==> config.mk <==
export PLATFORM = asap7
export DESIGN_NAME = estacao_reserva_r
export DESIGN_NICKNAME = d
export VERILOG_FILES = /design/src/rtl/estacao_reserva_r_pkg.sv /design/src/rtl/estacao_reserva_r_unidade_funcional_R.sv /design/src/rtl/estacao_reserva_r.sv
export SDC_FILE = /design/constraint.sdc
export NUM_CORES = 1
export LEC_CHECK = 0
export ABC_AREA = 1
export ABC_CLOCK_PERIOD_IN_PS = 480
export BUFFER_PORTS_ARGS = -buffer_cell BUFx2_ASAP7_75t_R
export CORE_UTILIZATION = 55
export CORNER = TC
export CTS_BUF_LIST = BUFx4_ASAP7_75t_R BUFx8_ASAP7_75t_R BUFx16f_ASAP7_75t_R
export CTS_CLUSTER_DIAMETER = 40
export DETAILED_ROUTE_END_ITERATION = 12
export PLACE_DENSITY = 0.79
export SYNTH_ARGS = -nofsm -noshare
export SYNTH_HDL_FRONTEND = slang
export SYNTH_SLANG_ARGS = --single-unit
==> constraint.sdc <==
# times in ps, capacitances in fF
create_clock -name Clock -period 480 [get_ports Clock]
set_input_delay 48 -clock Clock [delete_from_list [all_inputs] [get_ports Clock]]
set_output_delay 48 -clock Clock [all_outputs]
set_load 1 [all_outputs]
==> src/rtl/estacao_reserva_r_pkg.sv <==
// estacao_reserva_r_pkg: shared ALU opcodes, tag defaults and the reserved "value present" tag
// Used by the issue unit, the CDB arbiter and the reservation station.
package estacao_reserva_r_pkg;
  localparam int NUM_ENT_DEF = 2;
  localparam int TAG_W_DEF   = 3;
  localparam int DATA_W      = 16;
  localparam int TAG_NONE    = 0;
  typedef enum logic [2:0] {
    ULA_ADD = 3'b000,
    ULA_SUB = 3'b001,
    ULA_SLT = 3'b010,
    ULA_CMP = 3'b011,
    ULA_BP4 = 3'b100,
    ULA_BM4 = 3'b101,
    ULA_R6  = 3'b110,
    ULA_R7  = 3'b111
  } ulaop_e;
endpackage

==> src/rtl/estacao_reserva_r_unidade_funcional_R.sv <==
// unidade_funcional_R: combinational 16-bit R-type functional unit
// Ports: a, b operands; op ALU opcode; y result (slt unsigned, cmp = equality, codes 110/111 give 0).
module unidade_funcional_R
  import estacao_reserva_r_pkg::*;
(
  input  logic [DATA_W-1:0] a,
  input  logic [DATA_W-1:0] b,
  input  ulaop_e            op,
  output logic [DATA_W-1:0] y
);
  assign y = op == ULA_ADD ? a + b :
             op == ULA_SUB ? a - b :
             op == ULA_SLT ? {{(DATA_W-1){1'b0}}, a < b} :
             op == ULA_CMP ? {{(DATA_W-1){1'b0}}, a == b} :
             op == ULA_BP4 ? b + DATA_W'(4) :
             op == ULA_BM4 ? b - DATA_W'(4) : '0;
endmodule

==> src/rtl/estacao_reserva_r.sv <==
// estacao_reserva_r: R-type reservation station with CDB snooping and a one-deep result register
// Ports: Clock/Reset (async, active-high); issue_* issue handshake and operands; cdb_* result
// broadcast snooped by waiting entries; res_valid/res_tag/res_data held result, res_grant accepts it.
module estacao_reserva_r
  import estacao_reserva_r_pkg::*;
#(
  parameter int NUM_ENT = NUM_ENT_DEF,
  parameter int TAG_W   = TAG_W_DEF
) (
  input  logic              Clock,
  input  logic              Reset,
  input  logic              issue_valid,
  output logic              issue_ready,
  input  logic [2:0]        issue_op,
  input  logic [DATA_W-1:0] issue_vj,
  input  logic [DATA_W-1:0] issue_vk,
  input  logic [TAG_W-1:0]  issue_qj,
  input  logic [TAG_W-1:0]  issue_qk,
  input  logic [TAG_W-1:0]  issue_tag,
  input  logic              cdb_valid,
  input  logic [TAG_W-1:0]  cdb_tag,
  input  logic [DATA_W-1:0] cdb_data,
  output logic              res_valid,
  output logic [TAG_W-1:0]  res_tag,
  output logic [DATA_W-1:0] res_data,
  input  logic              res_grant
);
  localparam int IW = NUM_ENT > 1 ? $clog2(NUM_ENT) : 1;
  localparam logic [TAG_W-1:0] TN = TAG_W'(TAG_NONE);
  logic [NUM_ENT-1:0] busy_q, busy_d, rdy;
  logic [2:0]         op_q [NUM_ENT], op_d [NUM_ENT];
  logic [DATA_W-1:0]  vj_q [NUM_ENT], vj_d [NUM_ENT], vk_q [NUM_ENT], vk_d [NUM_ENT];
  logic [TAG_W-1:0]   qj_q [NUM_ENT], qj_d [NUM_ENT], qk_q [NUM_ENT], qk_d [NUM_ENT];
  logic [TAG_W-1:0]   tag_q [NUM_ENT], tag_d [NUM_ENT];
  logic               res_valid_q, res_valid_d;
  logic [TAG_W-1:0]   res_tag_q, res_tag_d;
  logic [DATA_W-1:0]  res_data_q, res_data_d;
  logic [IW-1:0]      free_idx, disp_idx;
  logic               issue_fire, disp, fwd_j, fwd_k, cdb_hit;
  logic [DATA_W-1:0]  fu_a, fu_b, fu_y;
  logic [2:0]         fu_op;
  assign issue_ready = ~&busy_q;
  assign issue_fire  = issue_valid & issue_ready;
  assign cdb_hit     = cdb_valid & (cdb_tag != TN);
  assign fwd_j       = cdb_hit & (issue_qj == cdb_tag);
  assign fwd_k       = cdb_hit & (issue_qk == cdb_tag);
  // Scan from the top down so the lowest-index candidate is the last (winning) assignment.
  always_comb begin
    rdy      = '0;
    free_idx = '0;
    disp_idx = '0;
    for (int i = NUM_ENT - 1; i >= 0; i--) begin
      rdy[i]   = busy_q[i] & (qj_q[i] == TN) & (qk_q[i] == TN);
      free_idx = busy_q[i] ? free_idx : IW'(i);
      disp_idx = rdy[i] ? IW'(i) : disp_idx;
    end
  end
  assign disp  = (~res_valid_q | res_grant) & |rdy;
  assign fu_a  = disp ? vj_q[disp_idx] : '0;
  assign fu_b  = disp ? vk_q[disp_idx] : '0;
  assign fu_op = disp ? op_q[disp_idx] : '0;
  unidade_funcional_R u_fu (
    .a  (fu_a),
    .b  (fu_b),
    .op (ulaop_e'(fu_op)),
    .y  (fu_y)
  );
  // The issued entry is always a free one and the dispatched one always busy, so they never collide.
  always_comb begin
    busy_d = busy_q;
    op_d   = op_q;
    vj_d   = vj_q;
    vk_d   = vk_q;
    qj_d   = qj_q;
    qk_d   = qk_q;
    tag_d  = tag_q;
    for (int i = 0; i < NUM_ENT; i++) begin
      if (cdb_hit && busy_q[i] && qj_q[i] == cdb_tag) begin
        vj_d[i] = cdb_data;
        qj_d[i] = TN;
      end
      if (cdb_hit && busy_q[i] && qk_q[i] == cdb_tag) begin
        vk_d[i] = cdb_data;
        qk_d[i] = TN;
      end
      if (disp && disp_idx == IW'(i)) busy_d[i] = 1'b0;
      if (issue_fire && free_idx == IW'(i)) begin
        busy_d[i] = 1'b1;
        op_d[i]   = issue_op;
        tag_d[i]  = issue_tag;
        vj_d[i]   = fwd_j ? cdb_data : issue_vj;
        vk_d[i]   = fwd_k ? cdb_data : issue_vk;
        qj_d[i]   = fwd_j ? TN : issue_qj;
        qk_d[i]   = fwd_k ? TN : issue_qk;
      end
    end
  end
  always_comb begin
    res_valid_d = disp | (res_valid_q & ~res_grant);
    res_tag_d   = disp ? tag_q[disp_idx] : res_valid_d ? res_tag_q : '0;
    res_data_d  = disp ? (fu_op[2:1] == 2'b11 ? '0 : fu_y) : res_valid_d ? res_data_q : '0;
  end
  always_ff @(posedge Clock or posedge Reset) begin
    if (Reset) begin
      busy_q      <= '0;
      res_valid_q <= 1'b0;
      res_tag_q   <= '0;
      res_data_q  <= '0;
      for (int i = 0; i < NUM_ENT; i++) begin
        op_q[i]  <= '0;
        vj_q[i]  <= '0;
        vk_q[i]  <= '0;
        qj_q[i]  <= '0;
        qk_q[i]  <= '0;
        tag_q[i] <= '0;
      end
    end else begin
      busy_q      <= busy_d;
      op_q        <= op_d;
      vj_q        <= vj_d;
      vk_q        <= vk_d;
      qj_q        <= qj_d;
      qk_q        <= qk_d;
      tag_q       <= tag_d;
      res_valid_q <= res_valid_d;
      res_tag_q   <= res_tag_d;
      res_data_q  <= res_data_d;
    end
  end
  assign res_valid = res_valid_q;
  assign res_tag   = res_tag_q;
  assign res_data  = res_data_q;
endmodule

## After elaboration in Yosys (flattened, before gate mapping)

Cells that the tools add are included.

- Logic and storage cells: 133
- Input bits: 68
- Register bits after elaboration: 110

- Add/subtract/negate cells: 4
- Magnitude comparators: 2
- Multiplexer cells: 54
- Equal/unequal tests: 14
- Reduce and logical (&&, ||, !) cells: 25
- Bitwise logic cells: 17

Operator list:

| cell | count |
|---|---|
| 2-to-1 mux 16 bit | 27 |
| 2-to-1 mux 3 bit | 19 |
| == test 3 bit | 6 |
| adder 16 bit | 1 |
| adder 16 x 3 -> 16 bit (second input constant) | 1 |
| == test 16 bit | 1 |
| < comparator 16 bit | 1 |
| subtractor 16 bit | 1 |
| subtractor 16 x 3 -> 16 bit (second input constant) | 1 |
| zero test 3 bit | 5 |
| nonzero test 2 bit | 6 |
| bitwise AND 1 bit | 10 |
| logical AND 1 bit | 10 |
| 2-to-1 mux 1 bit | 8 |
| == test 3 x 2 -> 1 bit (second input constant) | 2 |
| == test 3 bit (second input constant) | 2 |
| inverter 1 bit | 4 |
| == test 3 x 1 -> 1 bit (second input constant) | 1 |
| nonzero test 3 bit | 1 |
| == test 2 bit (second input constant) | 1 |
| >= comparator 2 bit (second input constant) | 1 |
| inequality test 2 x 1 -> 1 bit (second input constant) | 1 |
| inverter 1 -> 2 bit | 1 |
| OR 1 bit | 2 |
| other kinds (3) | 3 |

## Depth between registers and ports, before layout

Gate-level depths: netlist (run 1).

- Depth after elaboration: 19
- Mapped depth: 22

## Cells and area by module

From an unflattened synthesis (run 1), not the netlist that was laid out.

- Cells, all modules: 1,427
- Area total of the unflattened synthesis: 175.310 um^2

Modules (own cells, without submodules):

| module | instances | cells each | area an instance (um^2) | sequential area each (um^2) |
|---|---|---|---|---|
| estacao_reserva_r | 1 | 907 | 122.122 | 41.699 |
| unidade_funcional_R | 1 | 520 | 53.188 | 0.000 |

## Worst setup path after synthesis (run 1)

Ideal clock, no wire load.

- Kind: reg-to-reg
- Start point: register qk_q[0] in the netlist's numbering
- End point: register res_data_q[14] (netlist: res_data[14])
- Library setup time: 27.6 ps
- Cell stages (with the launch flop): 22
- Setup slack: -13.5 ps
- Period minus slack after synthesis: 493.5 ps
- Arrival time: 465.8 ps
- Cell sequence: DFFASRHQNx1 INVx2 NOR2x1 NAND2x2 NOR2x2 OAI21x1 BUFx6f BUFx3 AOI21x1 NAND2x1 INVx1 FAx1 INVx1 NOR2x1 OAI21x1 OAI21x1 NAND2x1 INVx1 OAI21x1 AOI21x1 NOR2x1 NAND3x1

- Longest elaborated chain between the ends: 18

RTL lines:

| element | RTL line | RTL |
|---|---|---|
| start: declaration | estacao_reserva_r.sv:33 | `logic [TAG_W-1:0] qj_q [NUM_ENT], qj_d [NUM_ENT], qk_q [NUM_ENT], qk_d [NUM_ENT];` |
| start signal: assignment | estacao_reserva_r.sv:123 | `qk_q <= qk_d;` |
| zero test 3 bit (*) | estacao_reserva_r.sv:53 | `rdy[i] = busy_q[i] & (qj_q[i] == TN) & (qk_q[i] == TN);` |
| bitwise AND 1 bit (*) | estacao_reserva_r.sv:53 |  |
| 2-to-1 mux 1 bit (2 in series) | estacao_reserva_r.sv:55 | `disp_idx = rdy[i] ? IW'(i) : disp_idx;` |
| inverter 1 -> 2 bit (implied by the code) | estacao_reserva_r.sv:59, estacao_reserva_r.sv:60, estacao_reserva_r.sv:61 |  |
| 2-to-1 mux 16 bit (implied by the code) or 2-to-1 mux 3 bit (tied branches) (3 in series) | estacao_reserva_r.sv:60, estacao_reserva_r.sv:61 |  |
| 2-to-1 mux 16 bit or 2-to-1 mux 3 bit (tied branches) | estacao_reserva_r.sv:60, estacao_reserva_r.sv:61 |  |
| subtractor 16 x 3 -> 16 bit or == test 3 bit (tied branches) | estacao_reserva_r_unidade_funcional_R.sv:16 | `op == ULA_BM4 ? b - DATA_W'(4) : '0;` |
| 2-to-1 mux 16 bit | estacao_reserva_r_unidade_funcional_R.sv:16 |  |
| 2-to-1 mux 16 bit | estacao_reserva_r_unidade_funcional_R.sv:15 | `op == ULA_BP4 ? b + DATA_W'(4) :` |
| 2-to-1 mux 16 bit | estacao_reserva_r_unidade_funcional_R.sv:14 | `op == ULA_CMP ? {{(DATA_W-1){1'b0}}, a == b} :` |
| 2-to-1 mux 16 bit | estacao_reserva_r_unidade_funcional_R.sv:13 | `op == ULA_SLT ? {{(DATA_W-1){1'b0}}, a < b} :` |
| 2-to-1 mux 16 bit | estacao_reserva_r_unidade_funcional_R.sv:12 | `op == ULA_SUB ? a - b :` |
| 2-to-1 mux 16 bit | estacao_reserva_r_unidade_funcional_R.sv:11 | `assign y = op == ULA_ADD ? a + b :` |
| 2-to-1 mux 16 bit (2 in series) | estacao_reserva_r.sv:101 | `res_data_d = disp ? (fu_op[2:1] == 2'b11 ? '0 : fu_y) : res_valid_d ? res_data_q : '0;` |
| end signal: assignment | estacao_reserva_r.sv:127 | `res_data_q <= res_data_d;` |
| end: declaration | estacao_reserva_r.sv:37 | `logic [DATA_W-1:0] res_data_q, res_data_d;` |

Mark *: on every way between the ends. The rest lies on a longest branch, timed or not. The select of a mux whose other input is x is not followed.
A chain may end at the register's enable or synchronous reset.

## Worst setup path in the final report (run 1)

- Start point: register qk_q[3] in the netlist's numbering
- End point: register res_data_q[12] (netlist: res_data[12])

- Longest elaborated chain between the ends: 17

RTL lines:

| element | RTL line |
|---|---|
| zero test 3 bit (*) | estacao_reserva_r.sv:53 |
| bitwise AND 1 bit (*) | estacao_reserva_r.sv:53 |
| 2-to-1 mux 1 bit | estacao_reserva_r.sv:55 |
| inverter 1 -> 2 bit (implied by the code) | estacao_reserva_r.sv:59, estacao_reserva_r.sv:60, estacao_reserva_r.sv:61 |
| 2-to-1 mux 16 bit (implied by the code) or 2-to-1 mux 3 bit (tied branches) (3 in series) | estacao_reserva_r.sv:60, estacao_reserva_r.sv:61 |
| 2-to-1 mux 16 bit or 2-to-1 mux 3 bit (tied branches) | estacao_reserva_r.sv:60, estacao_reserva_r.sv:61 |
| subtractor 16 x 3 -> 16 bit or == test 3 bit (tied branches) | estacao_reserva_r_unidade_funcional_R.sv:16 |
| 2-to-1 mux 16 bit | estacao_reserva_r_unidade_funcional_R.sv:16 |
| 2-to-1 mux 16 bit | estacao_reserva_r_unidade_funcional_R.sv:15 |
| 2-to-1 mux 16 bit | estacao_reserva_r_unidade_funcional_R.sv:14 |
| 2-to-1 mux 16 bit | estacao_reserva_r_unidade_funcional_R.sv:13 |
| 2-to-1 mux 16 bit | estacao_reserva_r_unidade_funcional_R.sv:12 |
| 2-to-1 mux 16 bit | estacao_reserva_r_unidade_funcional_R.sv:11 |
| 2-to-1 mux 16 bit (2 in series) | estacao_reserva_r.sv:101 |

Marked as above.

==> key figures, run 1 <==
Placed design
  • Post-DP Area: 174 um2
  • Number of placed cells counting well taps: 1654
  • Routability congestion estimate: 0.591
  • Port Buffers: 88
  • Detail Placement HPWL: 2670 um

Clock network
  • Worst-path clk slew: 34 ps
  • CTS max path bufs: 2
  • Clock latency on the worst-skew pair: about 71 ps
  • Max H-tree Level: 3
  • CTS root buf: BUFx4
  • Clock buffer count from CTS: 9
  • CTS tree: done
  • Num Clock Sinks: 110

Power and ir drop
  • Pint: 1.45 mW
  • Pwr/cell area: roughly 16000 nW/um2
  • Sw Share: 0.500
  • VDD IR max: 12.2 mV
  • Part of the power in registers: 0.176
  • Clock share of power: 0.052
  • Gate power share: 0.772
  • Leakage Power: 143 nW
  • Sw power: 1.45 mW

Critical path
  • Most frequent CP cell: NOR2x1
  • Delay-heaviest family, CP: simple AND/OR/NAND/NOR gates
  • Endpoint type of the worst setup path: flip-flop
  • Biggest cell delay along the critical path: 67 ps
  • Bufs and invs on worst path: 3
  • Worst Setup SP: qk_q[3]
  • Reg2reg start: qk_q[3]
  • CP cell instances: BUFx3, NAND2x1, NOR2x1, NAND2x2, BUFx3, BUFx3, AOI21x1, OAI21x1, NOR2x2, NOR2x2, NOR2x1, NAND2x1, NOR2x1, NAND2x1, NAND3x1, AOI21x1, NOR2x1, NAND3x1
  • Crit start category: flip-flop
  • CP Data Arrival Time: 525 ps
  • Crit path required time: 534 ps
  • Slowest-stage cell, CP: DFFASRHQNx1
  • CP Max Fanout: 6
  • Crit Path Class: reg2reg

GRT
  • Tot GR Track Use: 0.119
  • First-pass GRT wire length: roughly 5300 um
  • Vias in the first global route: 10900
  • Largest net degree at the start of global routing: between 60 and 70
  • Grt ovf: 0

Run
  • Max Cap Viol: 0

Detailed routing
  • DRC Markers: 0
  • Vias per inst: 7.05
  • DRT iter0 DRCs: approximately 300
  • Via count: about 12000
  • DRT antenna net count: 0
  • Wire per inst: approximately 2 um
  • WL final: 3390 um
  • Pre-Repair DR Iteration Count: 8

Layout
  • Final net count: 1655
  • N_diodes: 0
  • FILL cells: 1461
  • Fraction of layout cells with a size suffix above 1: 0.277
  • Synthesis-to-finish area growth: 17.6%
  • Commonest cells after routing, fill and taps aside: INVx1, NOR2x1, NAND2x1
  • Commonest non-fill, non-tap cell in the layout: INVx1
  • Final Non-Filler Cells: 1712
  • Design area: between 150 and 200 um2

Worst hold path
  • Min-delay worst type: in2async

Synth
  • Synth warn: 1
  • Synth Area per Inst: around 0.12 um2
  • Synth unique cells: 39
  • FF+latch count, synth: 110
  • Synthesized area: 153 um2
  • Register area share after synthesis: 0.272
  • Mapped Cells: between 1000 and 1500

Floorplanning
  • Die height: 18.7 um
  • Site Rows: 61
  • Starting density of the core: 0.559
  • Die area: 349 um2
  • I/O pins: around 90
  • CORE AREA: 274 um2
  • Die width: 18.7 um

STA
  • FMAX: 2.12 GHz
  • Clk_skew: 6.32 ps
  • Rel. slew slack: 0.323
  • RSZ-0062 raised after global routing: true
  • Fin crit period: 471 ps
  • Worst hold slack: 6.44 ps
  • Final setup vio count: 0
  • Count of final hold-check violations: 0
  • Slew at the pin closest to its max-slew limit: 217 ps
  • Tcrit/Tclk final: 0.981
  • Slew Limit Fails: 0

Status
  • Outcome: finished clean
[registers in the layout, indices dropped and copies added (netlist names)]
| name | cells |
|---|---|
| vj_q | 32 |
| res_tag | 3 |
| op_q | 6 |
| qj_q | 6 |
| qk_q | 6 |
| res_data | 16 |
| tag_q | 6 |
| busy_q | 2 |
| res_valid | 1 |
| vk_q | 32 |
[through the flow]
step	setup TNS, ps	setup slack, ps	util	power (mW)
2_1_floorplan	-1.14	-1.14	-	2.27
3_3_place_gp	-0.0154	-0.0154	0.633	2.63
3_5_place_dp	-33.6	-12.9	0.633	2.66
4_1_cts	0	0.530	0.646	2.82
5_1_grt	-28.2	-6.19	0.658	3.02
6_report	0	9.21	0.658	2.91
[power by group through the flow]
stage	sequential (mW)	clock [mW]	combinational, mW
6_report	0.512	0.151	2.24
5_1_grt	0.518	0.160	2.34
4_1_cts	0.512	0.153	2.16
3_5_place_dp	0.523	0	2.14
3_3_place_gp	0.520	0	2.11
2_1_floorplan	0.516	0	1.76
[worst paths after layout]
kind	slack [ps]	cells after the start	to
max in group asynchronous	359	3	vk_q[29]
min reg2reg	57	1	res_data[5]
max	9	18	res_data[12]
min	6	2	res_data[14]
max reg2reg	9	18	res_data[12]
min in group Clock	12	3	tag_q[4]
[metal layers]
layer	up-vias	routed length, um	share of wire	track usage
M7	-	0	0	0
M6	0	0	0	0
M5	0	53	0.016	0.0184
M4	62	434	0.13	0.0232
M3	904	1700	0.50	0.246
M2	6392	1200	0.36	0.290
M1	4717	-	-	-
[cells in the mapped netlist (all sizes together)]
| cell type | n | share of area |
|---|---|---|
| OR4 | 3 | 0.0020 |
| NAND2 | 148 | 0.087 |
| FA | 2 | 0.0027 |
| AO221 | 62 | 0.059 |
| OA21 | 14 | 0.0093 |
| OAI22 | 2 | 0.0019 |
| INV | 196 | 0.056 |
| AND5 | 4 | 0.0030 |
| XOR2 | 35 | 0.037 |
| NAND3 | 30 | 0.031 |
| OAI21 | 80 | 0.061 |
| DFFASRHQN | 110 | 0.27 |
| AO21 | 77 | 0.044 |
| AND4 | 7 | 0.0047 |
| BUF | 55 | 0.031 |
| AO22 | 2 | 0.0017 |
| AOI22 | 5 | 0.0048 |
| AOI211 | 5 | 0.0057 |
| OR3 | 11 | 0.0063 |
| AO32 | 18 | 0.014 |
| NOR2 | 191 | 0.11 |
| OR2 | 4 | 0.0023 |
| XNOR2 | 4 | 0.0042 |
| AND3 | 16 | 0.0091 |
| AO31 | 1 | 0.0015 |
| AOI21 | 86 | 0.065 |
| NOR3 | 13 | 0.014 |
| AND2 | 99 | 0.057 |
| TIEHI | 1 | 0.00029 |
| MAJ | 1 | 0.00086 |
[worst reg2reg max path, delay by kind of cell, from the launching register on]
kind	cells	stage delay, ps
buffers and inverters	3	81
AOI/OAI and AO/OA	3	62
and+or+nand+nor	12	244
DFF	1	67
[cell families (layout without fill, tap and decap cells)]
| group | Yosys count | count (layout) | share of synthesized area |
|---|---|---|---|
| compound gates | 352 | 352 | 0.268 |
| xor+xnor | 39 | 39 | 0.0409 |
| fa+ha+maj | 3 | 3 | 0.00352 |
| buf+inv | 251 | 450 | 0.0875 |
| flops | 110 | 110 | 0.272 |
| other cells | 1 | 110 | 0.000285 |
| simple gates | 526 | 526 | 0.328 |
[layout make-up]
type	count	area (um2)	share of cell area
Clock buffer	11	1.27	0.00704
Timing Repair Buffer	238	20.9	0.116
Clock inverter	5	0.714	0.00396
Inverter	196	8.70	0.0483
Tie cell	110	4.81	0.0267
Multi-Input combinational cell	920	98.6	0.547
Tap cell	122	3.56	0.0197
Sequential cell	110	41.7	0.231
[repair_timing]
action / 4_1_cts / 5_1_grt
gates resized for setup: 2 / 19
cloned: 0 / 1
hold endpoints to repair: 22 / 2
setup endpoints to repair: 7 / 13
pin swaps: 1 / 20
hold buffers: 11 / 1
setup buffers: 5 / 24
No activity file was read; power rests on OpenSTA's default activity.
==> inputs of run 2 (changes only) <==
--- a/config.mk
+++ b/config.mk
@@ -13,6 +13,7 @@
 export CTS_BUF_LIST = BUFx4_ASAP7_75t_R BUFx8_ASAP7_75t_R BUFx16f_ASAP7_75t_R
 export CTS_CLUSTER_DIAMETER = 40
 export DETAILED_ROUTE_END_ITERATION = 12
+export GPL_TIMING_DRIVEN = 0
 export PLACE_DENSITY = 0.79
 export SYNTH_ARGS = -nofsm -noshare
 export SYNTH_HDL_FRONTEND = slang
==> run 2 against run 1 <==
Against the previous run: the run now ends with setup timing unresolved; clock skew is 0.61 ps higher; final cell count is 2.2% higher; register-to-register slack worse by 26 ps; flip-flop and latch count stayed put; hold slack worse by 2.2 ps; combinational power is 4% higher; non-clock buffer count is 38 higher; critical path type unchanged.
==> key figures, run 2 (synthesis gave the netlist of run 1 again) <==
Status
  • Outcome: complete, but fails checks
  • Failing checks: setup timing

Worst hold path
  • Min-delay worst type: in2async

GRT
  • Tot GR Track Use: 0.132
  • Grt ovf: 0
  • Largest net degree at the start of global routing: 44
  • Vias in the first global route: 11200
  • First-pass GRT wire length: 5780 um

Detailed routing
  • Wire per inst: around 2.2 um
  • Via count: 12700
  • DRT iter0 DRCs: ~260
  • DRC Markers: 0
  • WL final: slightly below 4000 um
  • DRT antenna net count: 0
  • Vias per inst: 7.24
  • Pre-Repair DR Iteration Count: 4
  • M4 routed WL: around 490 um
  • DR WL M3: around 2000 um
  • M2 WL: 1280 um

STA
  • Slew at the pin closest to its max-slew limit: 126 ps
  • Clk_skew: 6.93 ps
  • Tcrit/Tclk final: 1.03
  • Final critical-path setup slack: -16.3 ps
  • Count of final hold-check violations: 0
  • Slew Limit Fails: 0
  • FMAX: 2.01 GHz
  • Final setup vio count: 11
  • Fin crit period: 496 ps
  • Worst hold slack: roughly 4.3 ps
  • RSZ-0062 raised after global routing: true
  • Rel. slew slack: 0.608

Critical path
  • Crit path required time: 532 ps
  • Crit start category: flip-flop
  • CP Data Arrival Time: 548 ps
  • Crit Path Class: reg2reg
  • CP Max Fanout: 7
  • Endpoint type of the worst setup path: flip-flop
  • Worst reg2reg setup slack: -16 ps

Placed design
  • Port Buffers: 85
  • Routability congestion estimate: 0.612
  • Post-DP Area: 169 um2
  • Detail Placement HPWL: around 3000 um

Floorplanning
  • CORE AREA: 274 um2
  • Site Rows: 61
  • Starting density of the core: 0.559
  • I/O pins: slightly below 90
  • Die area: approximately 350 um2
  • Die height: 18.7 um
  • Die width: 18.7 um

Power and ir drop
  • Sw Share: 0.506
  • Leakage Power: 151 nW
  • VDD IR max: 9.46 mV
  • Part of the power in registers: 0.171
  • Pint: roughly 1.5 mW
  • Gate power share: 0.777
  • Clock share of power: 0.052
  • Pwr/cell area: about 16000 nW/um2
  • Sw power: between 1.5 and 2 mW

Layout
  • FILL cells: between 1000 and 1500
  • N_diodes: 0
  • Commonest cells after routing, fill and taps aside: INVx1, NOR2x1, NAND2x1
  • Commonest non-fill, non-tap cell in the layout: INVx1
  • Synthesis-to-finish area growth: 21.2%
  • Design area: 186 um2
  • Fraction of layout cells with a size suffix above 1: 0.302
  • Final Util: 0.678
  • Final net count: between 1500 and 2000

Clock network
  • Num Clock Sinks: 110
  • Worst-path clk slew: 37 ps
  • CTS root buf: BUFx4
  • Max H-tree Level: 3
  • CTS tree: done
  • CTS max path bufs: 2
  • Clock buffer count from CTS: 9
  • Clock latency on the worst-skew pair: between 70 and 80 ps

Run
  • Max Cap Viol: 0
-- run 2: changes by cell type in the layout (fill, tap and decap cells not counted), moves of 5 or more --
cell / delta
BUFx6f: +5
BUFx3: -8
BUFx2: +35
BUFx4f: +5
-- run 2: worst max-delay path, stage by stage, from the launching register on --
cell and delay [ps]:
DFFASRHQNx1 72, INVx1 21, NOR2x1 18, NAND2x2 19, NOR2x2 21, OAI21x1 22, BUFx6f 26, BUFx12f 20
AOI21x1 17, NAND2x1 21, INVx1 14, FAx1 24, INVx1 21, NOR2x1 16, OAI21x1 20, OAI21x1 28
NAND2x1 20, INVx1 14, OAI21x1 11, AOI21x1 15, NOR2x1 15, NAND3x1 14
-- run 2: routing by layer --
metal / global-route usage / part of all wire / up-vias
M1: - / - / 4790
M2: 0.305 / 0.33 / 6818
M3: 0.287 / 0.52 / 968
M4: 0.0273 / 0.13 / 93
M5: 0.0220 / 0.022 / 3
M6: 0 / 0.00078 / 0
M7: 0 / 0 / -
-- run 2: through the flow --
step	power, mW	instances	setup TNS (ps)	setup WS, ps
2_1_floorplan	2.27	1391	-1.14	-1.14
3_3_place_gp	2.49	1598	-709	-62.7
3_5_place_dp	2.52	1600	-748	-65.6
4_1_cts	2.86	1702	-53.9	-11.2
5_1_grt	3.11	1750	-304	-31.5
6_report	3.00	1750	-130	-16.3
-- run 2: power by group through the flow --
stage | Clock (mW) | Sequential, mW | Combinational, mW
after floorplan | 0 | 0.516 | 1.76
after global placement | 0 | 0.526 | 1.96
after detailed placement | 0 | 0.526 | 1.99
after CTS | 0.156 | 0.512 | 2.20
after global routing | 0.163 | 0.520 | 2.43
final | 0.155 | 0.514 | 2.34
-- run 2: area by class of cell --
| class | instances | area [um2] | area share |
|---|---|---|---|
| Tie cell | 110 | 4.81 | 0.0259 |
| Buffer | 55 | 5.50 | 0.0296 |
| Inverter | 196 | 8.81 | 0.0474 |
| Timing Repair Buffer | 221 | 19.3 | 0.104 |
| Sequential cell | 110 | 41.7 | 0.225 |
| Clock buffer | 9 | 0.919 | 0.00495 |
| Tap cell | 122 | 3.56 | 0.0192 |
| Multi-Input combinational cell | 920 | 99.5 | 0.536 |
| Clock inverter | 7 | 1.59 | 0.00856 |
-- run 2: final timing paths --
kind | start | to | depth (start not counted)
worst max register to register | qk_q[3] | res_data[14] | 21
worst max-delay path | qk_q[3] | res_data[14] | 21
min in group Clock | issue_op[1] | op_q[1] | 3
max in group asynchronous | Reset | qk_q[2] | 4
worst min-delay path | Reset | res_data[11] | 3
worst min register to register | res_data[0] | res_data[0] | 1
-- run 2: repair_timing --
item,in CTS,in global routing
pin swaps,44,46
hold buffers,13,0
setup endpoints to repair,16,15
hold endpoints to repair,38,0
setup buffers,73,48
gates resized for setup,29,18
==> inputs of run 3 (changes only) <==
--- a/config.mk
+++ b/config.mk
@@ -6,7 +6,7 @@
 export NUM_CORES = 1
 export LEC_CHECK = 0
 export ABC_AREA = 1
-export ABC_CLOCK_PERIOD_IN_PS = 480
+export ABC_CLOCK_PERIOD_IN_PS = 545
 export BUFFER_PORTS_ARGS = -buffer_cell BUFx2_ASAP7_75t_R
 export CORE_UTILIZATION = 55
 export CORNER = TC
@@ -14,7 +14,7 @@
 export CTS_CLUSTER_DIAMETER = 40
 export DETAILED_ROUTE_END_ITERATION = 12
 export GPL_TIMING_DRIVEN = 0
-export PLACE_DENSITY = 0.79
+export PLACE_DENSITY = 0.76
 export SYNTH_ARGS = -nofsm -noshare
 export SYNTH_HDL_FRONTEND = slang
 export SYNTH_SLANG_ARGS = --single-unit
==> constraint.sdc (replaced) <==
# times in ps, capacitances in fF
create_clock -name Clock -period 545 [get_ports Clock]
set_input_delay 54.5 -clock Clock [delete_from_list [all_inputs] [get_ports Clock]]
set_output_delay 54.5 -clock Clock [all_outputs]
set_load 1 [all_outputs]
==> run 3 against run 2 <==
Against the previous run: the flow now finishes without violations; register-to-register slack improved by 38 ps; clock-buffer cell count up 3; final cell count fell by 6.1%; critical path type unchanged; critical endpoint is now res_data[12].
==> key figures, run 3 (synthesis gave the netlist of run 1 again) <==
Critical path
  • Biggest cell delay along the critical path: around 72 ps
  • Crit path required time: 597 ps
  • CP cell instances: BUFx3, NAND2x1, NOR2x1, NAND2x2, BUFx3, AOI21x1, OAI21x1, NOR2x1, NOR2x1, NOR2x1, NAND2x1, NOR2x1, NAND2x1, NAND3x1, AOI21x1, NOR2x1, NAND3x1
  • Endpoint type of the worst setup path: flip-flop
  • Most frequent CP cell: NOR2x1
  • Crit Path Class: reg2reg
  • CP Max Fanout: 10
  • Delay-heaviest family, CP: simple AND/OR/NAND/NOR gates
  • CP Data Arrival Time: between 500 and 600 ps
  • Crit start category: flip-flop
  • Bufs and invs on worst path: 2
  • Slowest-stage cell, CP: DFFASRHQNx1

STA
  • FMAX: 1.91 GHz
  • Slew at the pin closest to its max-slew limit: 92.8 ps
  • Final critical-path setup slack: 21.7 ps
  • RSZ-0062 raised after global routing: true
  • Rel. slew slack: 0.710
  • Worst hold slack: 5.73 ps
  • Fin crit period: 523 ps
  • Count of final hold-check violations: 0
  • Clk_skew: 5.15 ps
  • Tcrit/Tclk final: 0.960
  • Slew Limit Fails: 0
  • Final setup vio count: 0

Floorplanning
  • Starting density of the core: 0.559
  • I/O pins: 89
  • Die area: 349 um2
  • CORE AREA: 274 um2
  • Site Rows: between 60 and 70
  • Die height: between 15 and 20 um
  • Die width: around 19 um

Placed design
  • Detail Placement HPWL: 2990 um
  • Routability congestion estimate: 0.586
  • Placement Setup Slack: -17.3 ps
  • Post-DP Area: 169 um2
  • Port Buffers: 85

Power and ir drop
  • Part of the power in registers: 0.190
  • Pwr/cell area: 13800 nW/um2
  • Total power: roughly 2.4 mW
  • Sw Share: 0.526
  • Pint: between 1 and 1.5 mW
  • VDD IR max: 7.79 mV
  • Clock share of power: 0.058
  • Sw power: 1.26 mW
  • Gate power share: 0.751
  • Leakage Power: 127 nW

Detailed routing
  • Via count: roughly 12000
  • DRT iter0 DRCs: 289
  • Vias per inst: 7.32
  • WL final: approximately 3700 um
  • Pre-Repair DR Iteration Count: 5
  • Wire per inst: 2.25 um
  • DRT antenna net count: 0
  • DRC Markers: 0

Layout
  • Design area: 174 um2
  • Final Util: 0.634
  • Synthesis-to-finish area growth: 13.2%
  • Final net count: 1586
  • Commonest cells after routing, fill and taps aside: INVx1, NOR2x1, NAND2x1
  • N_diodes: 0
  • Fraction of layout cells with a size suffix above 1: 0.241
  • Commonest non-fill, non-tap cell in the layout: INVx1
  • FILL cells: 1504

Clock network
  • Max H-tree Level: 3
  • Worst-path clk slew: 33 ps
  • CTS tree: done
  • Clock latency on the worst-skew pair: a little over 70 ps
  • CTS max path bufs: 2
  • CTS root buf: BUFx4
  • Clock buffer count from CTS: 9
  • Num Clock Sinks: 110

GRT
  • Vias in the first global route: 10600
  • Tot GR Track Use: 0.130
  • First-pass GRT wire length: 5660 um
  • Grt ovf: 0
  • Largest net degree at the start of global routing: 48

Status
  • Outcome: finished clean

Run
  • Max Cap Viol: 0

Worst hold path
  • Min-delay worst type: in2reg
-- run 3: changes by cell type in the layout (fill, tap and decap cells not counted), sizes merged --
cell / delta
BUF: -104
INV: -1
CKINVDC: -2
-- run 3: layout make-up --
type	count	area, um2	share of cell area
flip-flops and latches	110	41.7	0.240
clock buffers	12	1.37	0.00790
multi-input cells	920	98.3	0.567
plain buffers	54	4.77	0.0275
repair buffers	115	9.39	0.0541
tie cells	110	4.81	0.0277
inverters	196	8.72	0.0502
clock inverters	4	0.889	0.00512
well taps	122	3.56	0.0205
-- run 3: routing by layer --
| layer | GRT usage | vias up | wire length (um) | share of wire |
|---|---|---|---|---|
| M7 | 0 | - | 0 | 0 |
| M6 | 0 | 0 | 0 | 0 |
| M5 | 0.0216 | 0 | 53 | 0.014 |
| M4 | 0.0228 | 60 | 423 | 0.11 |
| M3 | 0.283 | 796 | 1920 | 0.52 |
| M2 | 0.301 | 6600 | 1310 | 0.35 |
| M1 | - | 4578 | - | - |
-- run 3: path summary, 6_finish.rpt --
kind | end | cells past startpoint | slack (ps) | start
setup reg to reg | res_data[12] | 17 | 22 | qj_q[5]
max in group asynchronous | qj_q[3] | 5 | 396 | Reset
hold / removal | qk_q[5] | 2 | 6 | issue_qk[2]
setup / recovery | res_data[12] | 17 | 22 | qj_q[5]
hold reg to reg | res_data[0] | 1 | 57 | res_data[0]
min in group asynchronous | res_data[15] | 3 | 10 | Reset
-- run 3: stage by stage --
| stage | TNS [ps] | instances |
|---|---|---|
| CTS | 0 | 1628 |
| floorplan | 0 | 1391 |
| global placement | -25.3 | 1598 |
| finish | 0 | 1643 |
| global route | -4.30 | 1643 |
| detailed placement | -37.8 | 1600 |
-- run 3: power by group through the flow --
stage	Sequential, mW	Clock (mW)	Combinational, mW
5_1_grt	0.460	0.146	1.88
4_1_cts	0.456	0.140	1.76
2_1_floorplan	0.454	0	1.54
6_report	0.455	0.139	1.80
3_3_place_gp	0.465	0	1.73
3_5_place_dp	0.465	0	1.75
-- run 3: timing repair --
action | CTS | global route
setup buffers | 5 | 14
setup endpoints to repair | 2 | 13
endpoints found under the hold margin | 33 | 3
pin swaps | 0 | 1
hold buffers | 7 | 2
resized for setup | 1 | 10
